**src/rtl/add_serial_param.sv**
```systemverilog
// add_serial_param: multi-cycle digit-serial adder/subtractor.
// A start pulse in IDLE captures both operands. The unit then adds one
// DIGIT-bit slice per cycle, beginning with the least significant slice,
// and raises done for one cycle once the result is complete.
// Subtraction is computed as a + ~b + ~cin, and the final carry is
// inverted so that cout reports a borrow.
//
// Handshake: start is sampled only while busy is low; start while busy is
// dropped, not queued. done is a single-cycle pulse. sum, cout and ovf are
// valid from the done cycle until the next accepted start. clr aborts to
// IDLE from any state and takes priority over start.
module add_serial_param #(
    parameter int WIDTH = 8,
    parameter int DIGIT = 1
) (
    input  logic             clk,
    input  logic             rst,        // asynchronous, active low
    input  logic             start,
    input  logic             op,         // 0 = add, 1 = subtract
    input  logic             cin,
    input  logic [WIDTH-1:0] a,
    input  logic [WIDTH-1:0] b,
    input  logic             clr,
    output logic [WIDTH-1:0] sum,
    output logic             cout,
    output logic             ovf,
    output logic             busy,
    output logic             done,
    output logic [1:0]       state_dbg   // current FSM state, for observation
);

    localparam int CYCLES = WIDTH / DIGIT;
    localparam int CW     = (CYCLES > 1) ? $clog2(CYCLES) : 1;
    localparam int DW     = DIGIT + 1;

    // Reject parameter sets that the slice schedule cannot cover exactly.
    if (WIDTH < 2 || DIGIT < 1 || DIGIT > WIDTH || (WIDTH % DIGIT) != 0) begin : g_bad_param
        $error("add_serial_param: illegal WIDTH/DIGIT combination");
    end

    typedef enum logic [1:0] {
        S_IDLE = 2'd0,
        S_RUN  = 2'd1,
        S_DONE = 2'd2
    } state_t;

    state_t          state_q, state_d;
    logic [WIDTH-1:0] a_q, a_d;
    logic [WIDTH-1:0] b_q, b_d;
    logic [WIDTH-1:0] sum_q, sum_d;
    logic            carry_q, carry_d;
    logic            op_q, op_d;
    logic            cout_q, cout_d;
    logic            ovf_q, ovf_d;
    logic [CW-1:0]   cnt_q, cnt_d;

    logic [DW-1:0]   digit;
    logic            msb_cin;
    logic            last;

    // Add the current slice. The carry into the top bit of the slice is
    // recovered from that bit's sum and its two operand bits. On the last
    // slice, this is the carry into bit WIDTH-1.
    always_comb begin
        digit   = {1'b0, a_q[DIGIT-1:0]} + {1'b0, b_q[DIGIT-1:0]} + DW'(carry_q);
        msb_cin = digit[DIGIT-1] ^ a_q[DIGIT-1] ^ b_q[DIGIT-1];
        last    = (cnt_q == CW'(CYCLES - 1));
    end

    // Compute the next state and the datapath updates. Every register
    // holds its value unless a branch below changes it.
    always_comb begin
        state_d = state_q;
        a_d     = a_q;
        b_d     = b_q;
        sum_d   = sum_q;
        carry_d = carry_q;
        op_d    = op_q;
        cout_d  = cout_q;
        ovf_d   = ovf_q;
        cnt_d   = cnt_q;

        if (clr) begin
            state_d = S_IDLE;
            sum_d   = '0;
            cout_d  = 1'b0;
            ovf_d   = 1'b0;
            cnt_d   = '0;
        end else begin
            case (state_q)
                S_IDLE: begin
                    if (start) begin
                        a_d     = a;
                        b_d     = op ? ~b : b;
                        carry_d = op ? ~cin : cin;
                        op_d    = op;
                        sum_d   = '0;
                        cout_d  = 1'b0;
                        ovf_d   = 1'b0;
                        cnt_d   = '0;
                        state_d = S_RUN;
                    end
                end
                S_RUN: begin
                    // The new slice enters at the MSB end of sum, so the
                    // first slice computed ends up at the LSB.
                    sum_d   = (sum_q >> DIGIT) | (WIDTH'(digit[DIGIT-1:0]) << (WIDTH - DIGIT));
                    carry_d = digit[DIGIT];
                    a_d     = a_q >> DIGIT;
                    b_d     = b_q >> DIGIT;
                    cnt_d   = cnt_q + CW'(1);
                    if (last) begin
                        cout_d  = op_q ^ digit[DIGIT];
                        ovf_d   = msb_cin ^ digit[DIGIT];
                        state_d = S_DONE;
                    end
                end
                S_DONE: begin
                    state_d = S_IDLE;
                end
                default: begin
                    state_d = S_IDLE;
                end
            endcase
        end
    end

    // State and datapath registers. Reset clears them immediately, so no
    // result from an interrupted operation survives.
    always_ff @(posedge clk or negedge rst) begin
        if (!rst) begin
            state_q <= S_IDLE;
            a_q     <= '0;
            b_q     <= '0;
            sum_q   <= '0;
            carry_q <= 1'b0;
            op_q    <= 1'b0;
            cout_q  <= 1'b0;
            ovf_q   <= 1'b0;
            cnt_q   <= '0;
        end else begin
            state_q <= state_d;
            a_q     <= a_d;
            b_q     <= b_d;
            sum_q   <= sum_d;
            carry_q <= carry_d;
            op_q    <= op_d;
            cout_q  <= cout_d;
            ovf_q   <= ovf_d;
            cnt_q   <= cnt_d;
        end
    end

    // Drive the outputs directly from the state and result registers.
    always_comb begin
        sum       = sum_q;
        cout      = cout_q;
        ovf       = ovf_q;
        busy      = (state_q != S_IDLE);
        done      = (state_q == S_DONE);
        state_dbg = state_q;
    end

endmodule

```
**config.mk**
```make
export PLATFORM = ihp-sg13g2
export DESIGN_NAME = add_serial_param
export DESIGN_NICKNAME = d
export VERILOG_FILES = /design/src/rtl/add_serial_param.sv
export SDC_FILE = /design/constraint.sdc
export NUM_CORES = 1
export LEC_CHECK = 0
export BUFFER_PORTS_ARGS = -buffer_cell sg13g2_buf_1
export CAP_MARGIN = 20
export CORE_MARGIN = 18
export CORE_UTILIZATION = 23
export CTS_CLUSTER_DIAMETER = 120
export CTS_CLUSTER_SIZE = 8
export DETAILED_ROUTE_END_ITERATION = 7
export PLACE_DENSITY = 0.45
export RECOVER_POWER = 100
export SETUP_SLACK_MARGIN = 0.1
export SLEW_MARGIN = 25
export SYNTH_ARGS = -nofsm -noshare
export SYNTH_HDL_FRONTEND = slang
export SYNTH_SLANG_ARGS = --single-unit
```
**constraint.sdc**
```tcl
create_clock -name clk -period 1.5 [get_ports clk]
set_input_delay 0.075 -clock clk [delete_from_list [all_inputs] [get_ports clk]]
set_output_delay 0.075 -clock clk [all_outputs]
set_load 0.005 [all_outputs]
```
======== After elaboration in Yosys (flattened, before gate mapping) ========
Index checks and enable logic that the tools add are counted.
word-level totals
  register bits ........................... 33
  bits in latches ......................... 0
  RAM bits ................................ 0
  memory bits (read-only) ................. 0
  bits of input ports ..................... 22
  word-level logic and storage cells ...... 60
  memories kept ........................... 0
cells by class
  add/sub/neg operators ................... 3
  multipliers ............................. 0
  div/mod/pow operators ................... 0
  order comparisons ....................... 0
  equal/unequal tests ..................... 6
  shift-type cells ........................ 0
  muxes and demuxes ....................... 25
  bitwise gates (word level) .............. 8
  reduce and logical (&&, ||, !) cells .... 9
operator list
  kind                                            count
  case mux 8 bit (2 select lines)                 3
  two-way mux 8 bit                               5
  AND reduction 3 bit                             3
  inverter 8 bit                                  1
  bitwise OR 7 x 8 -> 8 bit                       1
  two-way mux 1 bit                               7
  two-way mux 2 bit                               3
  two-way mux 3 bit                               2
  inequality test 3 bit (second input constant)   2
  case mux 1 bit (2 select lines)                 3
  case mux 3 bit (2 select lines)                 1
  case mux 2 bit (2 select lines)                 1
  AND reduction 2 bit                             2
  nonzero test 2 bit                              2
  bitwise XOR 1 bit                               4
  adder 3 x 1 -> 3 bit (second input constant)    1
  == test 3 bit (second input constant)           1
  nonzero test 3 bit                              1
  adder 1 x 1 -> 2 bit                            1
  adder 2 x 1 -> 2 bit                            1
  == test 2 x 1 -> 1 bit (second input constant)  1
  == test 2 bit (second input constant)           1
  logical NOT 2 bit                               1
  inequality test 2 bit (second input constant)   1
  inverter 1 bit                                  2

======== Longest topological paths before layout ========
Gate-level depths: netlist of the first run.
  word-level depth ........................ 8
  depth in mapped cells ................... 6

======== Least setup slack after synthesis of the first run ========
OpenSTA, ideal clock, no wires.
  kind .................................... register -> register
  from .................................... reg state_q[0], in the netlist state_dbg[0]
  to ...................................... reg b_q[0]
  data arrival time ....................... 0.778 ns
  slack ................................... 0.600 ns
  cell stages (with the launch flop) ...... 6
  period minus slack after synthesis ...... 0.900 ns
  cells stage by stage .................... dfrbpq_1 -> or2_1 -> and3_1 -> buf_4 -> buf_8 -> mux2_1
on the way
  word-level cells in the longest chain between the ends .. 3
  elaborated cells between the ends (all ways) .. 6
  classes of those cells .................. 2 x eq/ne; 1 x mux; 3 x reduce/logical
ends and longest elaborated chain
  what                                                                                 RTL line  source
  start: declaration                                                                   47        state_t state_q, state_d;
  start signal: assignment                                                             142       state_q <= state_d;
  == test 2 x 1 -> 1 bit / logical NOT 2 bit (equally long branches)                   90        case (state_q)
  nonzero test 2 bit (no source line) / inequality test 2 bit (equally long branches)  n/a
  AND reduction 3 bit (no source line)                                                 n/a
  end signal: assignment                                                               134       b_q <= '0;
  end signal: assignment                                                               144       b_q <= b_d;
  end: declaration                                                                     49        logic [WIDTH-1:0] b_q, b_d;
Parallel ways exist; a longest one is shown, timed or not.
A chain may end at the register's enable or synchronous reset.

======== Final worst setup path of the first run ========
  from .................................... reg state_q[0], in the netlist state_dbg[0]
  to ...................................... reg cnt_q[1]
on the way
  word-level cells in the longest chain between the ends .. 3
  elaborated cells between the ends (all ways) .. 7
  classes of those cells .................. 2 x eq/ne; 2 x mux; 3 x reduce/logical
ends and longest elaborated chain
  what                                                                RTL line  source
  == test 2 x 1 -> 1 bit / logical NOT 2 bit (equally long branches)  90
  case mux 3 bit (2 select lines) (tied with other cells)             90
  two-way mux 3 bit / AND reduction 2 bit (equally long branches)     n/a
  end signal: assignment                                              150       cnt_q <= cnt_d;
  end: declaration                                                    55        logic [CW-1:0] cnt_q, cnt_d;
Parallel ways exist; a longest one is shown, timed or not.

==> results.py, run 1 <==
metrics = {
    "sta": {
        "finalHoldViolCount": 0,
        "rsz0062_at_grt": "no",
        "slew_viol_final": 0,
        "final-setup-viol-count": 0,
        "finalCritPeriodShare_pct": 77.6,
        "fin_crit_ns": 1.16,
        "fmax_mhz": 859,
        "clock_skew_ns": 0.00456,
        "drv_fanout": 0,
        "fin_setup_tns_ns": 0,
        "timing.hold.ws_ns": 0.0298,
        "timing.slew.headroom_pct": 89.6,
        "setup_ws_ns": 0.336,
        "tightest_slew_ns": 0.261,
    },
    "floorplanning": {
        "fp-row-count": 29,
        "ios": 36,
        "die_width_um": 150,
        "die_y_um": 150,
        "start_util_pct": 24.0,
        "dieArea_sq_mm": 0.0225,
        "num_tap_cells": 0,
        "core_sq_mm": 0.0124,
    },
    "global_route": {
        "metal2_usage_pct": 8.63,
        "antenna_found_initial": 0,
        "use_metal4_pct": 0,
        "grt_usage_pct": 3.60,
        "grt_pass1_vias": 1257,
        "grt_max_degree": 9,
        "gr-total-overflow": 0,
        "use_metal3_pct": 6.06,
        "top_usage_layer": "Metal2",
        "grt_pass1_wl_mm": 8.42,
    },
    "routing": {
        "ant_nets": 0,
        "route.vias.total": 1197,
        "drt_iter0_markers": 20,
        "first_pass_iters": 4,
        "vias_per_cell": 5.70,
        "wirelength_mm": 5.37,
        "wl_per_cell_um": 25.6,
        "drc_errors": 0,
    },
    "pwr": {
        "vdd_drop_max_uv": 4050,
        "switching_share_pct": 19.4,
        "power_frac_comb_pct": 13.7,
        "p_clk_share_pct": 20.2,
        "power.switching_w": 0.000432,
        "seqPwrFrac_pct": 66.0,
        "p_int_w": 0.00180,
        "p_per_area_mw_per_mm2": 657,
        "leakage_nw": 573,
    },
    "clocking": {
        "cts_setup_buffers": 0,
        "clk_pin_slew_ns": 0.04,
        "clock-root-buffer": "buf_4",
        "clk_latency_ns": 0.23,
        "cts_max_level": 3,
        "cts_tree": "built",
        "post_cts_resized": 0,
        "cts_hold_buf": 0,
        "numCtsBuffers": 9,
        "cts.path.max_buffers": 2,
        "cts.sinks": 33,
    },
    "worst_setup_path": {
        "cp-end-kind": "flip-flop",
        "worstPathArrival_ns": 1.27,
        "critPathLaunchType": "flip-flop",
        "reg2reg_from": "state_dbg[0]",
        "reg2reg_depth": 5,
        "worstPathRequired_ns": 1.60,
        "cp_max_fo": 8,
        "r2r_slack_ns": 0.34,
        "crit_path_start": "state_dbg[0]",
        "setup.worst_path.class": "flip-flop to flip-flop",
    },
    "placed_design": {
        "place_area_sq_mm": 0.00322,
        "post-place-ws_ns": 0.341,
        "hpwl_mm": 4.15,
        "port_buffers": 35,
        "placed_cells": 194,
        "gp_congestion": 0.470,
    },
    "synth": {
        "post-synth-top-area-fraction_pct": 54.2,
        "yosysUniqueCellTypes": 24,
        "netlist_area_sq_mm": 0.00298,
        "syn_avg_cell_area_sq_um": 19.2,
        "yosys-top-cells-area": "dfrbpq_1 54%, mux2_1 14%, xnor2_1 4.9%",
        "netlist.top_cell.by_area": "dfrbpq_1",
        "synth_nets": 177,
        "yosysWarnings": 1,
        "synth_most_common_cell": "dfrbpq_1",
        "synthCells": 155,
        "synth_ff_type": "dfrbpq_1",
        "synth_seq_cells": 33,
        "yosys-top-cells-count": "33 x dfrbpq_1, 23 x mux2_1, 14 x a21oi_1, 14 x inv_1, 10 x xnor2_1",
        "yosysSeqAreaShare_pct": 54.2,
    },
    "final_layout": {
        "final_area_sq_mm": 0.00339,
        "antenna_cells": 0,
        "multi_input_area_sq_mm": 0.00119,
        "drive_above_1_share_pct": 4.76,
        "layout.cells.non_filler": 210,
        "seqCellArea_sq_mm": 0.00162,
        "area_growth_pct": 13.6,
        "nNetsFinal": 227,
        "fill_cells": 867,
    },
    "run": {
        "cap_viol_max_count": 0,
    },
    "min_path": {
        "min_path_cells": 3,
        "hp-class": "input port to flip-flop",
        "hp-start": "a[7]",
    },
    "run_status": {
        "status": "completed",
    },
}
[area by class of cell]
class / instances / area share, %
Inverter: 14 / 2.25
Clock buffer: 9 / 3.85
Timing Repair Buffer: 47 / 10.1
Multi-Input combinational cell: 100 / 35.0
Clock inverter: 7 / 1.12
Sequential cell: 33 / 47.7
[final timing paths]
kind	to
setup / recovery	cnt_q[1]
setup reg to reg	cnt_q[1]
hold / removal	a_q[7]
max in group asynchronous	a_q[7]
hold reg to reg	b_q[7]
min in group asynchronous	sum[3]
[sequential cells by signal, indices dropped and copies added (netlist names)]
register   count
state_dbg      2
carry_q        1
op_q           1
cnt_q          3
cout           1
b_q            8
ovf            1
sum            8
a_q            8
[power groups by stage]
stage               registers, W  logic [W]  clock network [W]
finish                   0.00147   0.000306           0.000451
CTS                      0.00147   0.000313           0.000467
global route             0.00149   0.000348           0.000512
detailed placement       0.00149   0.000310                  0
global placement         0.00148   0.000311                  0
floorplan                0.00146   0.000247                  0
[critical path, stage by stage, from the launching register on]
cell and delay, ns:
dfrbpq_1 0.23, nand2b_1 0.23, nor2_2 0.20, buf_1 0.20, a21oi_1 0.10, a21oi_1 0.08
[per-stage QoR]
step	total power (W)	utilization, %
after floorplan	0.00171	-
after global placement	0.00179	25.9
after detailed placement	0.00180	25.9
after CTS	0.00225	27.3
after global routing	0.00235	27.3
final	0.00223	27.3
[kinds of logic (layout without fill, tap and decap cells)]
| logic type | after synthesis | count (layout) | synth area share (%) |
|---|---|---|---|
| AO/OA/AOI/OAI | 32 | 32 | 10.3 |
| XOR/XNOR | 12 | 12 | 5.84 |
| flip-flops | 33 | 33 | 54.2 |
| AND/OR/NAND/NOR | 33 | 33 | 9.61 |
| multiplexers | 23 | 23 | 14.0 |
| buffers and inverters | 22 | 77 | 6.02 |
[layout by cell type (no fill, tap or decap)]
master / n
a22oi_1: 8
nor2_2: 1
nor3_1: 2
buf_1: 47
o21ai_1: 9
nand2_1: 6
a21o_1: 1
or2_1: 2
mux2_1: 23
and2_1: 1
nand3_1: 4
nor2b_1: 1
dfrbpq_1: 33
a21oi_1: 14
and4_1: 1
nor2_1: 9
and3_1: 1
inv_1: 21
xor2_1: 2
nand2b_1: 4
xnor2_1: 10
buf_4: 9
nand3b_1: 1
[metal layers]
layer	vias up	routed length, um
Metal4	0	42
Metal5	-	0
Metal2	523	2780
Metal1	666	-
Metal3	8	2550
Note: power is estimated with default switching activity, not from simulation.
==> inputs of run 2 (changes only) <==
==> constraint.sdc (replaced) <==
create_clock -name clk -period 1.1 [get_ports clk]
set_input_delay 0.055 -clock clk [delete_from_list [all_inputs] [get_ports clk]]
set_output_delay 0.055 -clock clk [all_outputs]
set_load 0.005 [all_outputs]
==> run 2 against run 1 <==
  * Global-route usage decreased by 0.14 points
  * Register-to-register slack got worse by 0.22 ns
  * Sequential power increased by 37%
  * Worst setup slack got worse by 0.22 ns
  * Count of clock-buffer cells in the layout unchanged
  * Maximum frequency is 18% higher
  * Critical path type unchanged
  * Highest routed layer unchanged
==> results.py, run 2 (synthesized netlist as in run 1, its figures left out) <==
metrics = {
    "floorplanning": {
        "core_sq_mm": 0.0124,
        "start_util_pct": 24.0,
        "die_width_um": 150,
        "num_tap_cells": 0,
        "die_y_um": 150,
        "dieArea_sq_mm": 0.0225,
        "ios": 36,
        "fp-row-count": 29,
    },
    "sta": {
        "slew_viol_final": 0,
        "tightest_slew_ns": 0.233,
        "fmax_mhz": 1010,
        "fin_crit_ns": 0.987,
        "fin_setup_tns_ns": 0,
        "final-setup-viol-count": 0,
        "finalCritPeriodShare_pct": 89.7,
        "timing.slew.headroom_pct": 90.7,
        "finalHoldViolCount": 0,
        "rsz0062_at_grt": "no",
        "setup_ws_ns": 0.113,
        "clock_skew_ns": 0.00197,
        "drv_fanout": 0,
    },
    "pwr": {
        "finalPower_w": 0.00306,
        "p_per_area_mw_per_mm2": 884,
        "p_int_w": 0.00246,
        "leakage_nw": 569,
        "seqPwrFrac_pct": 65.7,
        "power_frac_comb_pct": 14.3,
        "vdd_drop_max_uv": 14100,
        "switching_share_pct": 19.6,
        "p_clk_share_pct": 20.0,
        "power.switching_w": 0.000601,
    },
    "run": {
        "cap_viol_max_count": 0,
    },
    "final_layout": {
        "seqCellArea_sq_mm": 0.00162,
        "fill_cells": 860,
        "layout_common_cells": "45 x buf_1, 33 x dfrbpq_1, 23 x mux2_1, 21 x inv_1, 14 x a21oi_1",
        "nNetsFinal": 233,
        "drive_above_1_share_pct": 8.80,
        "multi_input_area_sq_mm": 0.00119,
        "final_common_cell": "buf_1",
        "area_growth_pct": 16.2,
        "antenna_cells": 0,
        "finalCoreUtilization_pct": 27.9,
        "layout.cells.non_filler": 216,
    },
    "routing": {
        "wirelength_mm": 5.32,
        "route.vias.total": 1209,
        "wl_per_cell_um": 24.6,
        "vias_per_cell": 5.60,
        "drc_errors": 0,
        "wl_metal3_mm": 2.54,
        "drt_iter0_markers": 43,
        "ant_nets": 0,
        "wl_metal2_mm": 2.76,
        "first_pass_iters": 4,
        "wl_metal4_um": 19,
    },
    "placed_design": {
        "port_buffers": 35,
        "post-place-ws_ns": 0.0481,
        "hpwl_mm": 4.02,
        "gp_congestion": 0.471,
        "placed_cells": 197,
    },
    "worst_setup_path": {
        "reg2reg_depth": 4,
        "r2r_slack_ns": 0.11,
        "cp-end-kind": "flip-flop",
        "setup.worst_path.class": "flip-flop to flip-flop",
        "critPathLaunchType": "flip-flop",
        "worstPathRequired_ns": 1.21,
        "worstPathArrival_ns": 1.09,
        "reg2reg_from": "state_dbg[0]",
        "cp_max_fo": 7,
        "rr_endpoint": "b_q[4]",
    },
    "clocking": {
        "numCtsBuffers": 9,
        "clk_pin_slew_ns": 0.04,
        "cts.path.max_buffers": 2,
        "cts.sinks": 33,
        "cts_max_level": 3,
        "clock-root-buffer": "buf_4",
        "clk_latency_ns": 0.22,
        "cts_tree": "built",
    },
    "min_path": {
        "holdPathEnd": "b_q[7]",
        "hp-start": "b[7]",
        "min_path_cells": 3,
        "hp-class": "input port to flip-flop",
    },
    "global_route": {
        "grt_max_degree": 9,
        "grt_pass1_vias": 1298,
        "grt_pass1_wl_mm": 8.20,
        "gr-total-overflow": 0,
        "grt_usage_pct": 3.46,
        "antenna_found_initial": 0,
    },
    "run_status": {
        "status": "completed",
    },
}
run 2: how the worst max path moves through the flow:
stage,endpoint,start,cells after the start
floorplan,b_q[0],state_dbg[0],5
global placement,b_q[0],state_dbg[0],4
detailed placement,b_q[5],state_dbg[0],4
CTS,b_q[4],state_dbg[0],4
global route,b_q[4],state_dbg[0],4
finish,b_q[4],state_dbg[0],4
run 2: cell type report:
| class | count | share of cell area, % |
|---|---|---|
| multi-input combinational | 100 | 34.4 |
| sequential | 33 | 46.6 |
| clock buffer | 9 | 3.77 |
| clock inverter | 7 | 1.10 |
| timing repair buffer | 53 | 11.9 |
| inverter | 14 | 2.20 |
run 2: power groups by stage:
stage / Clock (W) / Sequential [W] / Combinational (W)
floorplan: 0 / 0.00199 / 0.000337
global placement: 0 / 0.00203 / 0.000439
detailed placement: 0 / 0.00203 / 0.000441
CTS: 0.000635 / 0.00201 / 0.000451
global route: 0.000690 / 0.00203 / 0.000493
finish: 0.000613 / 0.00201 / 0.000438
run 2: per-stage QoR:
stage	hold WS (ns)	cell area [sq um]
after CTS	0.00350	3470
after floorplan	0.152	2980
after global placement	0.241	3290
after detailed placement	0.236	3290
after global routing	0.0253	3470
final	0.0406	3470
run 2: timing repair:
item | in CTS | in global routing
hold buffers | 0 | 1
setup buffers | 0 | 2
endpoints found under the hold margin | 0 | 1
endpoints found under the setup margin | 15 | 24
resized for setup | 4 | 5
run 2: critical path: stages, from the launching register on:
cell and delay (ns):
dfrbpq_1 0.24, or2_1 0.12, and3_2 0.19, buf_2 0.15, mux2_1 0.18
run 2: routing by layer:
| metal | track usage, % | part of all wire (%) | vias up |
|---|---|---|---|
| Metal5 | 0 | 0 | - |
| Metal4 | 0 | 0.36 | 0 |
| Metal3 | 5.93 | 48 | 4 |
| Metal2 | 8.14 | 52 | 535 |
| Metal1 | - | - | 670 |
==> inputs of run 3 (changes only) <==
--- a/config.mk
+++ b/config.mk
@@ -9,6 +9,7 @@
 export CAP_MARGIN = 20
 export CORE_MARGIN = 18
 export CORE_UTILIZATION = 23
+export CTS_BUF_LIST = sg13g2_buf_16
 export CTS_CLUSTER_DIAMETER = 120
 export CTS_CLUSTER_SIZE = 8
 export DETAILED_ROUTE_END_ITERATION = 7
==> run 3 against run 2 <==
  * Critical path depth stayed put
  * Cell count is 0.46% lower
  * Critical endpoint is now a_q[6]
  * Non-clock buffer count shrank 1
  * Power is 34% higher
  * Sequential share of layout area decreased by 3.4 points
  * Worst setup slack improved by 0.021 ns
  * Register-to-register slack improved by 0.02 ns
  * Sequential power hardly changed
  * Largest cell class unchanged
  * Routed wire length is 2.0% higher
  * Global-route usage is 0.12 points higher
  * Clock skew rose by 0.0014 ns
  * Worst hold slack gained 0.039 ns
==> results.py, run 3 (synthesized netlist as in run 1, its figures left out) <==
metrics = {
    "final_layout": {
        "multi_input_area_sq_mm": 0.00119,
        "layout_common_cells": "44 x buf_1, 33 x dfrbpq_1, 23 x mux2_1, 21 x inv_1, 14 x a21oi_1",
        "nNetsFinal": 232,
        "antenna_cells": 0,
        "seqCellArea_sq_mm": 0.00162,
        "final_common_cell": "buf_1",
        "area_growth_pct": 25.2,
        "drive_above_1_share_pct": 9.30,
        "fill_cells": 842,
    },
    "worst_setup_path": {
        "cpMaxStageDelayCell": "dfrbpq_1",
        "cp-end-kind": "flip-flop",
        "worstPathRequired_ns": 1.14,
        "crit_path_start": "state_dbg[0]",
        "critPathLaunchType": "flip-flop",
        "max_stage_delay_ns": 0.23,
        "cp_max_fo": 7,
        "path_delay_family": "simple AND/OR/NAND/NOR gates",
        "reg2reg_from": "state_dbg[0]",
        "worstPathArrival_ns": 1.01,
        "setup.worst_path.class": "flip-flop to flip-flop",
        "worst-path-buf-inv": 1,
        "cp_cell_sequence": "or2_1, and3_2, buf_4, mux2_1",
    },
    "pwr": {
        "vdd_drop_max_uv": 24800,
        "finalPower_w": 0.00411,
        "leakage_nw": 560,
        "p_per_area_mw_per_mm2": 1100,
    },
    "floorplanning": {
        "die_width_um": 150,
        "num_tap_cells": 0,
        "ios": 36,
        "fp-row-count": 29,
        "dieArea_sq_mm": 0.0225,
        "die_y_um": 150,
        "core_sq_mm": 0.0124,
        "start_util_pct": 24.0,
    },
    "routing": {
        "ant_nets": 0,
        "drc_errors": 0,
        "wl_per_cell_um": 25.2,
        "top_layer": "Metal4",
        "route.vias.total": 1188,
        "first_pass_iters": 3,
        "wl_metal2_mm": 2.88,
        "wl_metal3_mm": 2.53,
        "wl_metal4_um": 19,
        "wirelength_mm": 5.43,
        "drt_iter0_markers": 37,
        "vias_per_cell": 5.53,
    },
    "sta": {
        "setup_ws_ns": 0.134,
        "fin_crit_ns": 0.966,
        "tightest_slew_ns": 0.234,
        "fmax_mhz": 1040,
        "clock_skew_ns": 0.00337,
        "rsz0062_at_grt": "no",
        "timing.hold.ws_ns": 0.0795,
        "finalHoldViolCount": 0,
        "timing.slew.headroom_pct": 90.7,
        "final-setup-viol-count": 0,
        "fin_setup_tns_ns": 0,
        "drv_fanout": 0,
        "finalCritPeriodShare_pct": 87.8,
        "slew_viol_final": 0,
    },
    "clocking": {
        "cts.path.max_buffers": 2,
        "cts_tree": "built",
        "clock-root-buffer": "buf_16",
        "clk_latency_ns": 0.16,
        "cts_hold_buf": 0,
        "clk_pin_slew_ns": 0.02,
        "numCtsBuffers": 9,
        "cts_max_level": 3,
        "cts.sinks": 33,
    },
    "global_route": {
        "grt_pass1_wl_mm": 8.34,
        "grt_max_degree": 9,
        "antenna_found_initial": 0,
        "grt_usage_pct": 3.58,
        "gr-total-overflow": 0,
        "grt_pass1_vias": 1296,
    },
    "placed_design": {
        "hpwl_mm": 4.02,
        "port_buffers": 35,
        "post-place-ws_ns": 0.0481,
        "gp_congestion": 0.471,
    },
    "run_status": {
        "status": "completed",
    },
    "min_path": {
        "hp-start": "a[7]",
        "hp-class": "input port to flip-flop",
    },
    "run": {
        "cap_viol_max_count": 0,
    },
}
-- run 3: changes by cell type in the layout (fill, tap and decap cells not counted) --
| cell | change |
|---|---|
| buf_4 | -8 |
| buf_16 | +9 |
| buf_1 | -1 |
| dlygate4sd3_1 | -1 |
-- run 3: per-layer routing --
metal	up-vias	track usage [%]
Metal5	-	0
Metal4	0	0
Metal1	670	-
Metal3	4	5.94
Metal2	514	8.65
-- run 3: cell type report --
type	count	share of cell area (%)
Timing Repair Buffer	52	10.8
Sequential cell	33	43.3
Clock buffer	9	10.9
Clock inverter	7	1.02
Multi-Input combinational cell	100	31.9
Inverter	14	2.04
-- run 3: path summary, 6_finish.rpt --
kind                            slack [ns]      to  cells past startpoint
worst max-delay path                  0.13  a_q[6]                      4
worst min-delay path                  0.08  a_q[7]                      3
worst max register to register        0.13  a_q[6]                      4
worst min register to register        0.29  b_q[7]                      2
max in group asynchronous             0.34  b_q[4]                      3
min in group asynchronous             0.23    cout                      1
-- run 3: worst min-delay path, cell delays in order --
cell	delay, ns
buf_1	0.05
inv_1	0.04
o21ai_1	0.06
-- run 3: metrics by stage --
step / area [sq um] / std cells / utilization (%)
2_1_floorplan: 2980 / 155 / -
5_1_grt: 3730 / 215 / 30.1
3_5_place_dp: 3290 / 197 / 26.5
3_3_place_gp: 3290 / 197 / 26.5
4_1_cts: 3740 / 213 / 30.2
6_report: 3730 / 215 / 30.1
-- run 3: what timing repair did --
| item | in CTS | in global routing |
|---|---|---|
| gates resized for setup | 4 | 5 |
| setup endpoints to repair | 15 | 24 |
| setup buffers | 0 | 2 |
-- run 3: power by group --
group | total, W | internal [W] | switching (W)
clock network | 0.00165 | 0.00120 | 0.000447
registers | 0.00202 | 0.00190 | 0.000116
logic | 0.000440 | 0.000247 | 0.000193
